## config.mk

```make
export PLATFORM = ihp-sg13g2
export DESIGN_NAME = dsp_fetch
export DESIGN_NICKNAME = d
export VERILOG_FILES = /design/src/rtl/dsp_fetch_pkg.sv /design/src/rtl/dsp_fetch_skid.sv /design/src/rtl/dsp_fetch.sv
export SDC_FILE = /design/constraint.sdc
export NUM_CORES = 1
export LEC_CHECK = 0
export BUFFER_PORTS_ARGS = -buffer_cell sg13g2_buf_2
export CAP_MARGIN = 20
export CORE_ASPECT_RATIO = 1.2
export CORE_MARGIN = 24
export CORE_UTILIZATION = 61
export DETAILED_ROUTE_END_ITERATION = 7
export PLACE_DENSITY = 0.95
export SETUP_SLACK_MARGIN = 0.1
export SLEW_MARGIN = 40
export SYNTH_ARGS = -nofsm -noshare
export SYNTH_HDL_FRONTEND = slang
export SYNTH_HIERARCHICAL = 1
export SYNTH_SLANG_ARGS = --single-unit
```

## constraint.sdc

```tcl
create_clock -name clk -period 4.06 [get_ports clk]
set_input_delay 0 -clock clk [delete_from_list [all_inputs] [get_ports clk]]
set_output_delay 0 -clock clk [all_outputs]
set_load 0.02 [all_outputs]
```

## src/rtl/dsp_fetch_pkg.sv

```systemverilog
// Purpose: shared widths, reset vector and control-flow codes for the fetch, branch and decode blocks.
// Latency: n/a (declarations only).
// Backpressure: n/a.
package dsp_fetch_pkg;

    localparam int          ADDR_W_DEF       = 16;
    localparam int          INSTR_W_DEF      = 16;
    localparam logic [15:0] RESET_VECTOR_DEF = 16'h0000;

    // Source of the next fetch address in a given cycle.
    typedef enum logic [1:0] {
        FLOW_HOLD = 2'd0,   // no read this cycle, PC holds
        FLOW_SEQ  = 2'd1,   // sequential read at pc_q
        FLOW_JUMP = 2'd2    // redirected read at the branch target
    } flow_e;

endpackage

```

## src/rtl/dsp_fetch_skid.sv

```systemverilog
// Purpose: two-entry output buffer (out register + skid register) between the memory response and decode.
// Latency: a push is visible on out_valid the next cycle when out is free; otherwise it waits in skid.
// Backpressure: out holds stable while not popped; the issuer keeps occupancy <= 2 so a push never finds both full.
//
// Ports: clk, rst (async active-high); push/push_data/push_pc = memory response with its address;
//        pop = decode took out this cycle; flush = drop both entries (wins over push and pop);
//        out_valid/out_data/out_pc = instruction presented to decode; skid_valid = second entry occupied.
module dsp_fetch_skid #(
    parameter int ADDR_W  = 16,
    parameter int INSTR_W = 16
) (
    input  logic               clk,
    input  logic               rst,
    input  logic               push,
    input  logic [INSTR_W-1:0] push_data,
    input  logic [ADDR_W-1:0]  push_pc,
    input  logic               pop,
    input  logic               flush,
    output logic               out_valid,
    output logic [INSTR_W-1:0] out_data,
    output logic [ADDR_W-1:0]  out_pc,
    output logic               skid_valid
);

    logic [INSTR_W-1:0] skid_data;
    logic [ADDR_W-1:0]  skid_pc;

    always_ff @(posedge clk or posedge rst) begin
        if (rst) begin
            out_valid  <= 1'b0;
            out_data   <= '0;
            out_pc     <= '0;
            skid_valid <= 1'b0;
            skid_data  <= '0;
            skid_pc    <= '0;
        end else if (flush) begin
            out_valid  <= 1'b0;
            skid_valid <= 1'b0;
        end else if (pop && skid_valid) begin
            // Older skid entry advances; the new response (if any) takes its place.
            out_data   <= skid_data;
            out_pc     <= skid_pc;
            skid_valid <= push;
            if (push) begin
                skid_data <= push_data;
                skid_pc   <= push_pc;
            end
        end else if (!out_valid || pop) begin
            // Skid is empty here: it only fills while out is occupied.
            out_valid <= push;
            if (push) begin
                out_data <= push_data;
                out_pc   <= push_pc;
            end
        end else if (push) begin
            skid_valid <= 1'b1;
            skid_data  <= push_data;
            skid_pc    <= push_pc;
        end
    end

endmodule

```

## src/rtl/dsp_fetch.sv

```systemverilog
// Purpose: instruction fetch - owns the PC, reads the synchronous imem, hands instructions to decode, squashes on jumps.
// Latency: read issued in cycle N is presented to decode in cycle N+2; 1 instruction/cycle sustained.
// Backpressure: valid/ready to decode; reads stop once 2 instructions are buffered or in flight.
//
// Ports: clk, rst (async active-high); fetch_en = allow new sequential reads; jump_flag/jump_addr = taken branch;
//        imem_rd/imem_addr/imem_rdata = instruction memory (data 1 cycle after read);
//        instr_valid/instr_ready/instr/instr_pc = handshake to decode.
module dsp_fetch
    import dsp_fetch_pkg::*;
#(
    parameter int               ADDR_W       = ADDR_W_DEF,
    parameter int               INSTR_W      = INSTR_W_DEF,
    parameter logic [ADDR_W-1:0] RESET_VECTOR = ADDR_W'(RESET_VECTOR_DEF)
) (
    input  logic               clk,
    input  logic               rst,
    input  logic               fetch_en,
    input  logic               jump_flag,
    input  logic [ADDR_W-1:0]  jump_addr,
    output logic               imem_rd,
    output logic [ADDR_W-1:0]  imem_addr,
    input  logic [INSTR_W-1:0] imem_rdata,
    output logic               instr_valid,
    input  logic               instr_ready,
    output logic [INSTR_W-1:0] instr,
    output logic [ADDR_W-1:0]  instr_pc
);

    logic [ADDR_W-1:0] pc_q;
    logic [ADDR_W-1:0] pc_d;
    logic [ADDR_W-1:0] rd_pc_q;     // address of the read issued last cycle
    logic              inflight_q;
    logic              skid_valid;
    logic              pop;
    logic              push;
    logic [1:0]        occ;
    logic [1:0]        occ_after_pop;
    flow_e             flow;

    assign pop = instr_valid & instr_ready;

    // Entries already owned by the buffer plus the read whose data lands next cycle.
    // pop implies instr_valid, so the subtraction cannot underflow.
    assign occ           = {1'b0, instr_valid} + {1'b0, skid_valid} + {1'b0, inflight_q};
    assign occ_after_pop = occ - {1'b0, pop};

    always_comb begin
        flow = FLOW_HOLD;
        if (jump_flag) begin
            flow = FLOW_JUMP;
        end else if (fetch_en && (occ_after_pop < 2'd2)) begin
            flow = FLOW_SEQ;
        end
    end

    always_comb begin
        imem_rd   = 1'b0;
        imem_addr = pc_q;
        pc_d      = pc_q;
        case (flow)
            FLOW_JUMP: begin
                imem_rd   = ~rst;
                imem_addr = jump_addr;
                pc_d      = jump_addr + ADDR_W'(1);
            end
            FLOW_SEQ: begin
                imem_rd = ~rst;
                pc_d    = pc_q + ADDR_W'(1);
            end
            default: ;
        endcase
    end

    always_ff @(posedge clk or posedge rst) begin
        if (rst) begin
            pc_q       <= RESET_VECTOR;
            rd_pc_q    <= '0;
            inflight_q <= 1'b0;
        end else begin
            pc_q       <= pc_d;
            rd_pc_q    <= imem_addr;
            inflight_q <= imem_rd;
        end
    end

    // A jump this cycle kills the response of last cycle's read: it is on the wrong path.
    assign push = inflight_q & ~jump_flag;

    dsp_fetch_skid #(
        .ADDR_W  (ADDR_W),
        .INSTR_W (INSTR_W)
    ) u_skid (
        .clk        (clk),
        .rst        (rst),
        .push       (push),
        .push_data  (imem_rdata),
        .push_pc    (rd_pc_q),
        .pop        (pop),
        .flush      (jump_flag),
        .out_valid  (instr_valid),
        .out_data   (instr),
        .out_pc     (instr_pc),
        .skid_valid (skid_valid)
    );

endmodule

```

## ihp-sg13g2_excerpts/config.mk

```make
# From ihp-sg13g2/config.mk (excerpt)
# A value set with ?= is a default, which the design's own settings replace.
export DONT_USE_CELLS += \
sg13g2_lgcp_1 \
sg13g2_sighold \
sg13g2_slgcp_1 \
sg13g2_dfrbp_2
export CORE_MARGIN ?= 17.5
export PLACE_DENSITY ?= 0.65
export MIN_ROUTING_LAYER    ?= Metal2
export MAX_ROUTING_LAYER    ?= Metal5
```

## ihp-sg13g2_excerpts/tech.lef

```lef
# From ihp-sg13g2/lef/sg13g2_tech.lef (excerpt)
LAYER Metal2
  TYPE ROUTING ;
  DIRECTION VERTICAL ;
  PITCH 0.48 ;
  WIDTH 0.20 ;
END Metal2
LAYER Metal3
  TYPE ROUTING ;
  DIRECTION HORIZONTAL ;
  PITCH 0.42 ;
  WIDTH 0.20 ;
END Metal3
LAYER Metal4
  TYPE ROUTING ;
  DIRECTION VERTICAL ;
  PITCH 0.48 ;
  WIDTH 0.20 ;
END Metal4
LAYER Metal5
  TYPE ROUTING ;
  DIRECTION HORIZONTAL ;
  PITCH 0.42 ;
  WIDTH 0.20 ;
END Metal5
# From ihp-sg13g2/lef/sg13g2_stdcell.lef (excerpt)
SITE CoreSite
  CLASS CORE ;
  SIZE 0.48 BY 3.78 ;
END CoreSite
```

## ihp-sg13g2_excerpts/setRC.tcl

```tcl
# From ihp-sg13g2/setRC.tcl (excerpt)
# Resistance in kohm and capacitance in pF, per um of wire. Final timing uses extracted values instead.
set_layer_rc -layer Metal2 -resistance 2.53519E-03 -capacitance 1.69121E-04
set_layer_rc -layer Metal3 -resistance 1.54329E-03 -capacitance 1.82832E-04
set_layer_rc -layer Metal4 -resistance 6.31424E-04 -capacitance 1.66454E-04
set_layer_rc -layer Metal5 -resistance 6.84051E-04 -capacitance 8.57431E-05
set_wire_rc -signal -resistance 2.07259E-03 -capacitance 1.73072E-04
set_wire_rc -clock -resistance 2.48603E-03 -capacitance 1.44812E-04
```

## ihp-sg13g2_excerpts/cells.lib

```liberty
/* Excerpt of the cell library that the flow read, with its values unchanged. Cells: for some kinds
   of gate, the type with the most total area after synthesis of run 1. It also covers part of the
   worst setup path after synthesis of run 1. Some of that path's arcs have their delay table, in
   full. Where several tables fit an arc's edges, the slowest sets its delay; tables that set no
   delay on this path are left out. The other tables are samples, cut to their first index points.
   Everything else is left out. */
/* ihp-sg13g2/lib/sg13g2_stdcell_typ_1p20V_25C.lib */
library (sg13g2_stdcell_typ_1p20V_25C) {
  delay_model : table_lookup;
  capacitive_load_unit (1,pf);
  leakage_power_unit : "1pW";
  time_unit : "1ns";
  voltage_unit : "1V";
  input_threshold_pct_fall : 50;
  input_threshold_pct_rise : 50;
  nom_temperature : 25;
  nom_voltage : 1.2;
  output_threshold_pct_fall : 50;
  output_threshold_pct_rise : 50;
  slew_lower_threshold_pct_fall : 20;
  slew_lower_threshold_pct_rise : 20;
  slew_upper_threshold_pct_fall : 80;
  slew_upper_threshold_pct_rise : 80;
  operating_conditions (sg13g2_stdcell_typ_1p20V_25C) {
    process : 1;
    temperature : 25;
    voltage : 1.2;
  }
  lu_table_template (TIMING_DELAY_7x7ds1) {
    variable_1 : input_net_transition;
    variable_2 : total_output_net_capacitance;
  }
  power_lut_template (passive_POWER_7x1ds1) {
    variable_1 : input_transition_time;
  }
  cell (sg13g2_a22oi_1) {
    area : 10.8486;
    pin (Y) {
      direction : "output";
      function : "!((A1*A2)+(B1*B2))";
      max_capacitance : 0.3;
      timing () {
        related_pin : "A2";
        timing_sense : negative_unate;
        timing_type : combinational;
        when : "(A1 * B1)";
        cell_fall (TIMING_DELAY_7x7ds1) {
          index_1 ("0.0186, 0.0966, 0.174, 0.3294, 0.6408, 1.263, 2.5074");
          index_2 ("0.001, 0.0234, 0.039, 0.0648, 0.108, 0.18, 0.3");
          values ( \
            "0.0483823, 0.143352, 0.207556, 0.313234, 0.489833, 0.783476, 1.27286", \
            "0.0785711, 0.180684, 0.24529, 0.35105, 0.527692, 0.821877, 1.31111", \
            "0.0991092, 0.213344, 0.280313, 0.387183, 0.563914, 0.857796, 1.34772", \
            "0.128457, 0.267354, 0.341973, 0.455268, 0.635353, 0.929886, 1.41931", \
            "0.169431, 0.35269, 0.443231, 0.572798, 0.768603, 1.07312, 1.56514", \
            "0.22376, 0.479604, 0.596449, 0.759849, 0.99071, 1.33081, 1.84813", \
            "0.296955, 0.653392, 0.818748, 1.03711, 1.3335, 1.7479, 2.33821" \
          );
        }
      }
    }
    pin (A1) {
      direction : "input";
      capacitance : 0.00310361;
    }
    pin (A2) {
      direction : "input";
      capacitance : 0.00309569;
    }
    pin (B1) {
      direction : "input";
      capacitance : 0.00303787;
    }
    pin (B2) {
      direction : "input";
      capacitance : 0.00301539;
    }
  }
  cell (sg13g2_dfrbpq_1) {
    area : 48.9888;
    cell_leakage_power : 510.516;
    pin (Q) {
      direction : "output";
      function : "IQ";
      max_capacitance : 0.3;
    }
    pin (CLK) {
      direction : "input";
      capacitance : 0.00276968;
      internal_power () {
        rise_power (passive_POWER_7x1ds1) {
          index_1 ("0.0186, 0.0966");
          values ( \
            "0.0110468, 0.0106605" \
          );
        }
      }
    }
    pin (D) {
      direction : "input";
      capacitance : 0.00141962;
    }
    pin (RESET_B) {
      direction : "input";
      capacitance : 0.00508666;
    }
    ff (IQ,IQN) {
      clear : "RESET_B'";
      clocked_on : "CLK";
      next_state : "D";
    }
  }
  cell (sg13g2_mux2_1) {
    area : 18.144;
    cell_leakage_power : 246.339;
    pin (X) {
      direction : "output";
      function : "(!S*A0)+(S*A1)";
      max_capacitance : 0.3;
    }
    pin (A0) {
      direction : "input";
      capacitance : 0.00278055;
    }
    pin (A1) {
      direction : "input";
      capacitance : 0.00288461;
    }
    pin (S) {
      direction : "input";
      capacitance : 0.00505031;
    }
  }
  cell (sg13g2_o21ai_1) {
    area : 9.072;
    cell_leakage_power : 126.64;
    pin (Y) {
      direction : "output";
      function : "!((A1+A2)*B1)";
      max_capacitance : 0.3;
      timing () {
        related_pin : "A2";
        timing_sense : negative_unate;
        timing_type : combinational;
        cell_rise (TIMING_DELAY_7x7ds1) {
          index_1 ("0.0186, 0.0966, 0.174, 0.3294, 0.6408, 1.263, 2.5074");
          index_2 ("0.001, 0.0234, 0.039, 0.0648, 0.108, 0.18, 0.3");
          values ( \
            "0.0584838, 0.216364, 0.323736, 0.501108, 0.797254, 1.29094, 2.11355", \
            "0.0878974, 0.251992, 0.359716, 0.537206, 0.834034, 1.32767, 2.1505", \
            "0.108542, 0.286795, 0.394957, 0.572486, 0.869307, 1.3633, 2.186", \
            "0.138326, 0.351492, 0.466028, 0.646014, 0.942668, 1.43697, 2.25916", \
            "0.182284, 0.454787, 0.590403, 0.787454, 1.09313, 1.58775, 2.4096", \
            "0.246029, 0.602823, 0.773941, 1.01491, 1.36082, 1.8818, 2.7062", \
            "0.341258, 0.812032, 1.03885, 1.34698, 1.78162, 2.39048, 3.28783" \
          );
        }
      }
    }
    pin (A1) {
      direction : "input";
      capacitance : 0.00337155;
    }
    pin (A2) {
      direction : "input";
      capacitance : 0.0033406;
    }
    pin (B1) {
      direction : "input";
      capacitance : 0.00320963;
    }
  }
}
```

Cells and area after synthesis of run 1, for the excerpt's cell types
{ "synth_cells_by_type": {"columns": ["cell", "count", "total_area_um2"], "rows": [
  ["dfrbpq_1", 99, 4849.9],
  ["mux2_1", 108, 1959.6],
  ["o21ai_1", 31, 281.2],
  ["a22oi_1", 4, 43.4],
  ["other types (28)", 161, 1602.1],
  ["total", 403, 8736.2]
]} }

Slew, load and delay along the worst setup path after synthesis of run 1
OpenSTA, ideal clock, no wires.
{ "synth_path_start": {"path_kind": "register to register", "launch_clock_arrival_ns": 0.0000} }
{ "synth_path_arcs": {"columns": ["cell", "arc", "edges", "input_slew_ns", "fanout", "load_cap_pF", "cell_delay_ns"], "rows": [
  ["dfrbpq_1", "CLK -> Q", "rise -> rise", 0.0000, 9, 0.0426, 0.2657],
  ["nand3b_1", "B -> Y", "rise -> fall", 0.1800, 2, 0.0053, 0.1298],
  ["and3_1", "C -> X", "fall -> fall", 0.0888, 1, 0.0022, 0.1070],
  ["buf_1", "A -> X", "fall -> fall", 0.0217, 5, 0.0153, 0.0894],
  ["o21ai_1", "A2 -> Y", "fall -> rise", 0.0563, 6, 0.0189, 0.2015],
  ["a22oi_1", "A2 -> Y", "rise -> fall", 0.2204, 3, 0.0102, 0.1576],
  ["xor2_1", "B -> X", "fall -> fall", 0.1064, 1, 0.0028, 0.1198],
  ["a21o_1", "A2 -> X", "fall -> fall", 0.0571, 1, 0.0014, 0.1172]
]} }
{ "synth_capture": {"arrival_time_ns": 1.1882, "t_required_ns": 3.9411, "setup_slack_ns": 2.7529} }

==> flow_metrics.tcl, run 1 <==
set metrics [dict create \
    drv_fanout 1 \
    cts.path.max_buffers 2 \
    powerDensity_nw_per_um2 247 \
    start_kind "input pin" \
    port_buffers 86 \
    vias 3754 \
    ios 87 \
    rrSetupSlack_ns 2.41 \
    drt_iter0_drc 402 \
    metal4_length_um 866 \
    wl_metal2_mm 9.55 \
    antenna_found_initial 0 \
    grt_max_degree 17 \
    die_w_um 157 \
    p_comb_frac 0.155 \
    min_period_over_period 0.413 \
    grt_usage 0.0833 \
    seqCellArea_um2 4850 \
    crit_top_cell "nand4_1" \
    postRouteWirelength_mm 16.8 \
    clk_pin_slew_ns 0.04 \
    cts_max_level 4 \
    synth_seq_cells 99 \
    stdcell_count 573 \
    holdCritStartpoint "instr_ready" \
    r2r-start "u_skid/out_valid$_DFFE_PP0P_" \
    grt_pass1_wl_mm 26.2 \
    drtPass1Iterations 4 \
    setup_tns_ns 0 \
    maxSlewHeadroom 0.849 \
    drtAntennaViolNets 0 \
    p_leak_nw 304 \
    status "finished with violations" \
    setup_viol 0 \
    path_cells "dlygate4sd3_1 -> buf_2 -> nand4_1 -> nor3_2 -> nand4_1 -> a22oi_1 -> or2_2 -> nand4_1" \
    grt_pass1_vias 3762 \
    cp.arrival_ns 1.87 \
    crit_type "input pin to flop" \
    syn_nets 440 \
    grt-ovfl-total 0 \
    dpl.hpwl_mm 12.8 \
    violations "fanout limit" \
    pwr-share-seq 0.634 \
    slew_violations 0 \
    die_h_um 179 \
    yosysSeqAreaShare 0.555 \
    cp_max_fo 6 \
    dp_cells 508 \
    ys_warn_count 4 \
    cts_made_buffers 17 \
    synth_area_um2 8740 \
    dieArea_um2 28200 \
    wl_metal3_mm 6.42 \
    std_cell_rows 34 \
    crit_required_ns 4.25 \
    multi_input_area_um2 3500 \
    clock_latency_ns 0.34 \
    rsz0062_at_grt "no" \
    gp_congestion 0.506 \
    avgRoutedWirePerCell_um 29.4 \
    max_clock_freq_mhz 597 \
    min_path_cells 3 \
    hold_violations 0 \
    cts_root_buf "buf_4" \
    peakVddDrop_mv 3.46 \
    end_kind "flop" \
    finalPower_mw 2.61 \
    drive_above_1_share 0.188 \
    r2r-end "u_skid/skid_data[14]$_DFFE_PP0P_" \
    fill_cells 532 \
    cts_num_sinks 99 \
    min_period_ns 1.68 \
    cp_slowest_stage_delay_ns 0.36 \
    ys_types 32 \
    switching_share 0.199 \
    coreArea_um2 14000 \
    syn2layout_area_growth_pct 20.8 \
    p_int_mw 2.09 \
    drc 0 \
    netlist_instances 403 \
    synth.avg_cell_area_um2 21.7 \
    min_path_type "input pin to flop" \
    drv_cap 0 \
    start_util 0.624 \
    fin_worst_skew_ns 0.00355 \
    clkPwrFrac 0.211 \
    vias_per_cell 6.55 \
    final_nets 599 \
    worstMarginPinSlew_ns 0.377 \
    hold_end "u_skid/out_valid$_DFFE_PP0P_" \
    insertedDiodeCount 0 \
    switchingPower_mw 0.519 \
    ff2ff_path_depth 7 \
    cts_tree "built" \
    num_tap_cells 0 \
    critPathSlowestCell "dlygate4sd3_1" \
]
## worst max-delay path by stage
stage / from / endpoint / slack [ns]
2_1_floorplan: rst / u_skid/out_data[0]$_DFFE_PP0P_ / 2.70
3_3_place_gp: u_skid/out_valid$_DFFE_PP0P_ / u_skid/skid_pc[7]$_DFFE_PP0P_ / 2.55
3_5_place_dp: u_skid/out_valid$_DFFE_PP0P_ / u_skid/skid_data[14]$_DFFE_PP0P_ / 2.43
4_1_cts: u_skid/out_valid$_DFFE_PP0P_ / u_skid/skid_data[14]$_DFFE_PP0P_ / 2.42
5_1_grt: jump_addr[0] / pc_q[15]$_DFFE_PP0P_ / 2.28
6_report: jump_addr[0] / pc_q[15]$_DFFE_PP0P_ / 2.38
## flip-flops by register name, indices dropped and copies added (netlist names)
name and count:
inflight_q 1, pc_q 16, rd_pc_q 16, u_skid/out_data 16, u_skid/out_pc 16, u_skid/out_valid 1
u_skid/skid_data 16, u_skid/skid_pc 16, u_skid/skid_valid 1
## metrics by stage
step / util / instance area [um2] / hold WS [ns] / worst slack, ns
finish: 0.754 / 10600 / 0.0140 / 2.38
global route: 0.754 / 10600 / 0.00979 / 2.28
CTS: 0.754 / 10600 / 0.00264 / 2.42
detailed placement: 0.680 / 9520 / 0.181 / 2.43
global placement: 0.680 / 9520 / 0.165 / 2.55
floorplan: - / 8740 / 0.0614 / 2.70
## power groups by stage
stage	Clock, mW	Sequential, mW	Combinational (mW)
2_1_floorplan	0	1.70	0.186
3_3_place_gp	0	1.66	0.373
3_5_place_dp	0	1.66	0.387
4_1_cts	0.556	1.65	0.410
5_1_grt	0.597	1.67	0.442
6_report	0.549	1.65	0.405
## final cells by class
class                      count  share of cell area
multi-input combinational    264               0.332
clock inverter                13             0.00670
clock buffer                  17              0.0371
inverter                      21              0.0108
sequential                    99               0.460
timing repair buffer         159               0.154
## synth_stat cells
| cell | n | share of area |
|---|---|---|
| or2_2 | 2 | 0.0025 |
| inv_1 | 21 | 0.013 |
| dfrbpq_1 | 99 | 0.56 |
| nor4_1 | 4 | 0.0050 |
| nor3_2 | 1 | 0.0019 |
| nand3b_1 | 2 | 0.0029 |
| a221oi_1 | 7 | 0.012 |
| buf_2 | 4 | 0.0042 |
| nor2b_1 | 2 | 0.0021 |
| and2_1 | 4 | 0.0042 |
| nand2b_1 | 5 | 0.0052 |
| buf_8 | 6 | 0.016 |
| a21oi_2 | 1 | 0.0017 |
| o21ai_1 | 31 | 0.032 |
| a21o_1 | 4 | 0.0058 |
| xnor2_1 | 6 | 0.010 |
| nor3_1 | 3 | 0.0031 |
| or2_1 | 2 | 0.0021 |
| or3_1 | 1 | 0.0015 |
| nand4_1 | 6 | 0.0075 |
| xor2_1 | 3 | 0.0050 |
| and3_1 | 4 | 0.0058 |
| nand3_1 | 19 | 0.020 |
| buf_4 | 4 | 0.0066 |
| and4_1 | 2 | 0.0033 |
| mux2_1 | 108 | 0.22 |
| nand2_2 | 1 | 0.0012 |
| buf_1 | 5 | 0.0042 |
| nor2_1 | 8 | 0.0066 |
| nand2_1 | 23 | 0.019 |
| a21oi_1 | 11 | 0.011 |
| a22oi_1 | 4 | 0.0050 |
## critical path, delay by kind of cell
family / cells / cell delay, ns
and+or+nand+nor: 5 / 1.18
AOI/OAI and AO/OA: 1 / 0.23
buffers and inverters: 2 / 0.47
## cells in the final DEF, fill, tap and decap left out
cell type      netlist  final
xnor2_1              6      6
or2_1                2      2
nor3_2               1      1
nand2_2              1      1
nand2_1             23     23
and3_1               4      4
nand3_1             19     19
and4_1               2      2
nand3b_1             2      2
nor3_1               3      3
nand4_1              6      6
a21oi_2              1      1
buf_2                4     86
or3_1                1      1
nor2b_1              2      2
buf_1                5     38
or2_2                2      2
nand2b_1             5      5
dfrbpq_1            99     99
buf_8                6     16
o21ai_1             31     31
nor2_1               8      8
xor2_1               3      3
a21o_1               4      4
dlygate4sd3_1        0     35
buf_4                4      1
a21oi_1             11     11
a221oi_1             7      7
mux2_1             108    108
and2_1               4      4
inv_1               21     34
a22oi_1              4      4
nor4_1               4      4
## cells by family (layout without fill, tap and decap cells)
family | after synthesis | count (layout) | synth area share
AOI/OAI and AO/OA | 58 | 58 | 0.0677
xor gates and xnor gates | 9 | 9 | 0.0150
muxes | 108 | 108 | 0.224
DFF | 99 | 99 | 0.555
and+or+nand+nor | 89 | 89 | 0.0937
buffers and inverters | 40 | 210 | 0.0442
## metal layers
metal | GRT usage | vias to the layer above | share of wire
Metal4 | 0 | 0 | 0.051
Metal2 | 0.236 | 1784 | 0.57
Metal3 | 0.112 | 117 | 0.38
Metal1 | - | 1853 | -
Metal5 | 0 | - | 0
## timing repair
action,CTS,global route
hold endpoints to repair,74,0
setup buffers,0,0
endpoints found under the setup margin,0,0
hold buffers,35,0
resized for setup,0,0
No activity file was read; power rests on OpenSTA's default activity.
==> inputs of run 2 (changes only) <==
CORE_UTILIZATION = 56   (was 61)
PLACE_DENSITY = 0.92   (was 0.95)
clock period = 1.65 ns   (was 4.06 ns; I/O delays follow)
==> flow_metrics.tcl, run 2 (synthesis gave the netlist of run 1 again) <==
set metrics [dict create \
    grt-ovfl-total 0 \
    port_buffers 86 \
    setup_viol 0 \
    cts_tree "built" \
    std_cell_rows 35 \
    postRouteWirelength_mm 16.9 \
    metal4_length_mm 1.03 \
    gp_congestion 0.523 \
    grt_pass1_vias 3751 \
    drtPass1Iterations 5 \
    vias_per_cell 6.42 \
    powerDensity_nw_per_um2 602 \
    hold_violations 0 \
    fill_cells 591 \
    grt_pass1_wl_mm 26.1 \
    drv_fanout 1 \
    start_util 0.580 \
    end_kind "primary output" \
    start_kind "flop" \
    clock_latency_ns 0.34 \
    seqCellArea_um2 4850 \
    syn2layout_area_growth_pct 22.0 \
    wl_metal3_mm 6.43 \
    min_period_ns 1.46 \
    crit_start "u_skid/out_valid$_DFFE_PP0P_" \
    insertedDiodeCount 0 \
    violations "fanout limit" \
    use_metal3 0.104 \
    multi_input_area_um2 3500 \
    r2r-start "inflight_q$_DFF_PP0_" \
    clk_pin_slew_ns 0.04 \
    mostFrequentLayoutCell "mux2_1" \
    ff2ff_path_depth 7 \
    holdCritStartpoint "rst" \
    p_leak_nw 370 \
    dpl.hpwl_mm 13.0 \
    cts_made_buffers 17 \
    drive_above_1_share 0.202 \
    use_metal4 0.00486 \
    cts_num_sinks 99 \
    design_area_um2 10700 \
    fin_worst_skew_ns 0.00360 \
    final_nets 609 \
    vias 3744 \
    drt_iter0_drc 251 \
    cts.path.max_buffers 2 \
    cts_max_level 4 \
    antenna_found_initial 0 \
    mostFrequentLayoutCells "108 x mux2_1, 99 x dfrbpq_1, 95 x buf_2" \
    min_path_cells 3 \
    cp_max_fo 6 \
    min_path_type "input pin to flop" \
    drv_cap 0 \
    crit_required_ns 1.65 \
    ios 87 \
    crit_type "flop to primary output" \
    grt_max_degree 17 \
    maxSlewHeadroom 0.859 \
    cts_root_buf "buf_4" \
    dieArea_um2 29900 \
    setup_tns_ns 0 \
    avgRoutedWirePerCell_um 29.0 \
    status "finished with violations" \
    dp_cells 514 \
    grt_usage 0.0771 \
    busiest_layer "Metal2" \
    drc 0 \
    cp.arrival_ns 1.46 \
    finalPower_mw 6.41 \
    die_w_um 162 \
    rsz0062_at_grt "yes" \
    drtAntennaViolNets 0 \
    wl_metal2_mm 9.43 \
    slew_violations 0 \
    die_h_um 185 \
    min_period_over_period 0.884 \
    stdcell_count 583 \
    num_tap_cells 0 \
    peakVddDrop_mv 6.76 \
    coreArea_um2 15100 \
    placedInstanceArea_um2 9580 \
    max_clock_freq_mhz 686 \
    worstMarginPinSlew_ns 0.352 \
    grt_util_metal2 0.213 \
]
## run 2: metrics by stage
| step | util | worst slack (ns) | hold slack [ns] |
|---|---|---|---|
| 2_1_floorplan | - | 0.288 | 0.0614 |
| 3_3_place_gp | 0.636 | 0.349 | 0.157 |
| 3_5_place_dp | 0.636 | 0.231 | 0.163 |
| 4_1_cts | 0.706 | 0.155 | 0.172 |
| 5_1_grt | 0.708 | 0.0319 | 0.184 |
| 6_report | 0.708 | 0.192 | 0.189 |
## run 2: what timing repair did
action / 4_1_cts / 5_1_grt
hold buffers: 36 / 0
endpoints found under the setup margin: 0 / 6
resized for setup: 0 / 2
setup buffers: 0 / 3
hold endpoints to repair: 71 / 0
## run 2: worst max-delay path: stages, from the launching register on
cell      delay (ns)
dfrbpq_1        0.22
nand3b_1        0.13
nand3_1         0.14
buf_1           0.18
nand2_2         0.13
nor2_1          0.15
nor2_1          0.08
buf_2           0.11
## run 2: power by group
| part | switching [mW] | internal (mW) |
|---|---|---|
| clock | 0.587 | 0.755 |
| sequential | 0.190 | 3.88 |
| combinational | 0.498 | 0.508 |
## run 2: path summary, 6_finish.rpt
kind                                                   to  slack, ns
setup / recovery                                  imem_rd       0.19
hold reg to reg              u_skid/out_pc[7]$_DFFE_PP0P_       0.32
hold / removal                       inflight_q$_DFF_PP0_       0.19
min in group asynchronous   u_skid/skid_pc[0]$_DFFE_PP0P_       0.33
setup reg to reg           u_skid/out_data[3]$_DFFE_PP0P_       0.21
max in group asynchronous           rd_pc_q[10]$_DFF_PP0_       0.78
## run 2: layer usage
| metal | vias up | part of all wire |
|---|---|---|
| Metal1 | 1874 | - |
| Metal3 | 152 | 0.38 |
| Metal5 | - | 0 |
| Metal4 | 0 | 0.061 |
| Metal2 | 1718 | 0.56 |
## run 2: area by class of cell
type / instances / share of cell area
clock buffers: 17 / 0.0368
clock inverters: 13 / 0.00664
inverters: 21 / 0.0107
multi-input cells: 264 / 0.329
flip-flops and latches: 99 / 0.455
repair buffers: 169 / 0.162
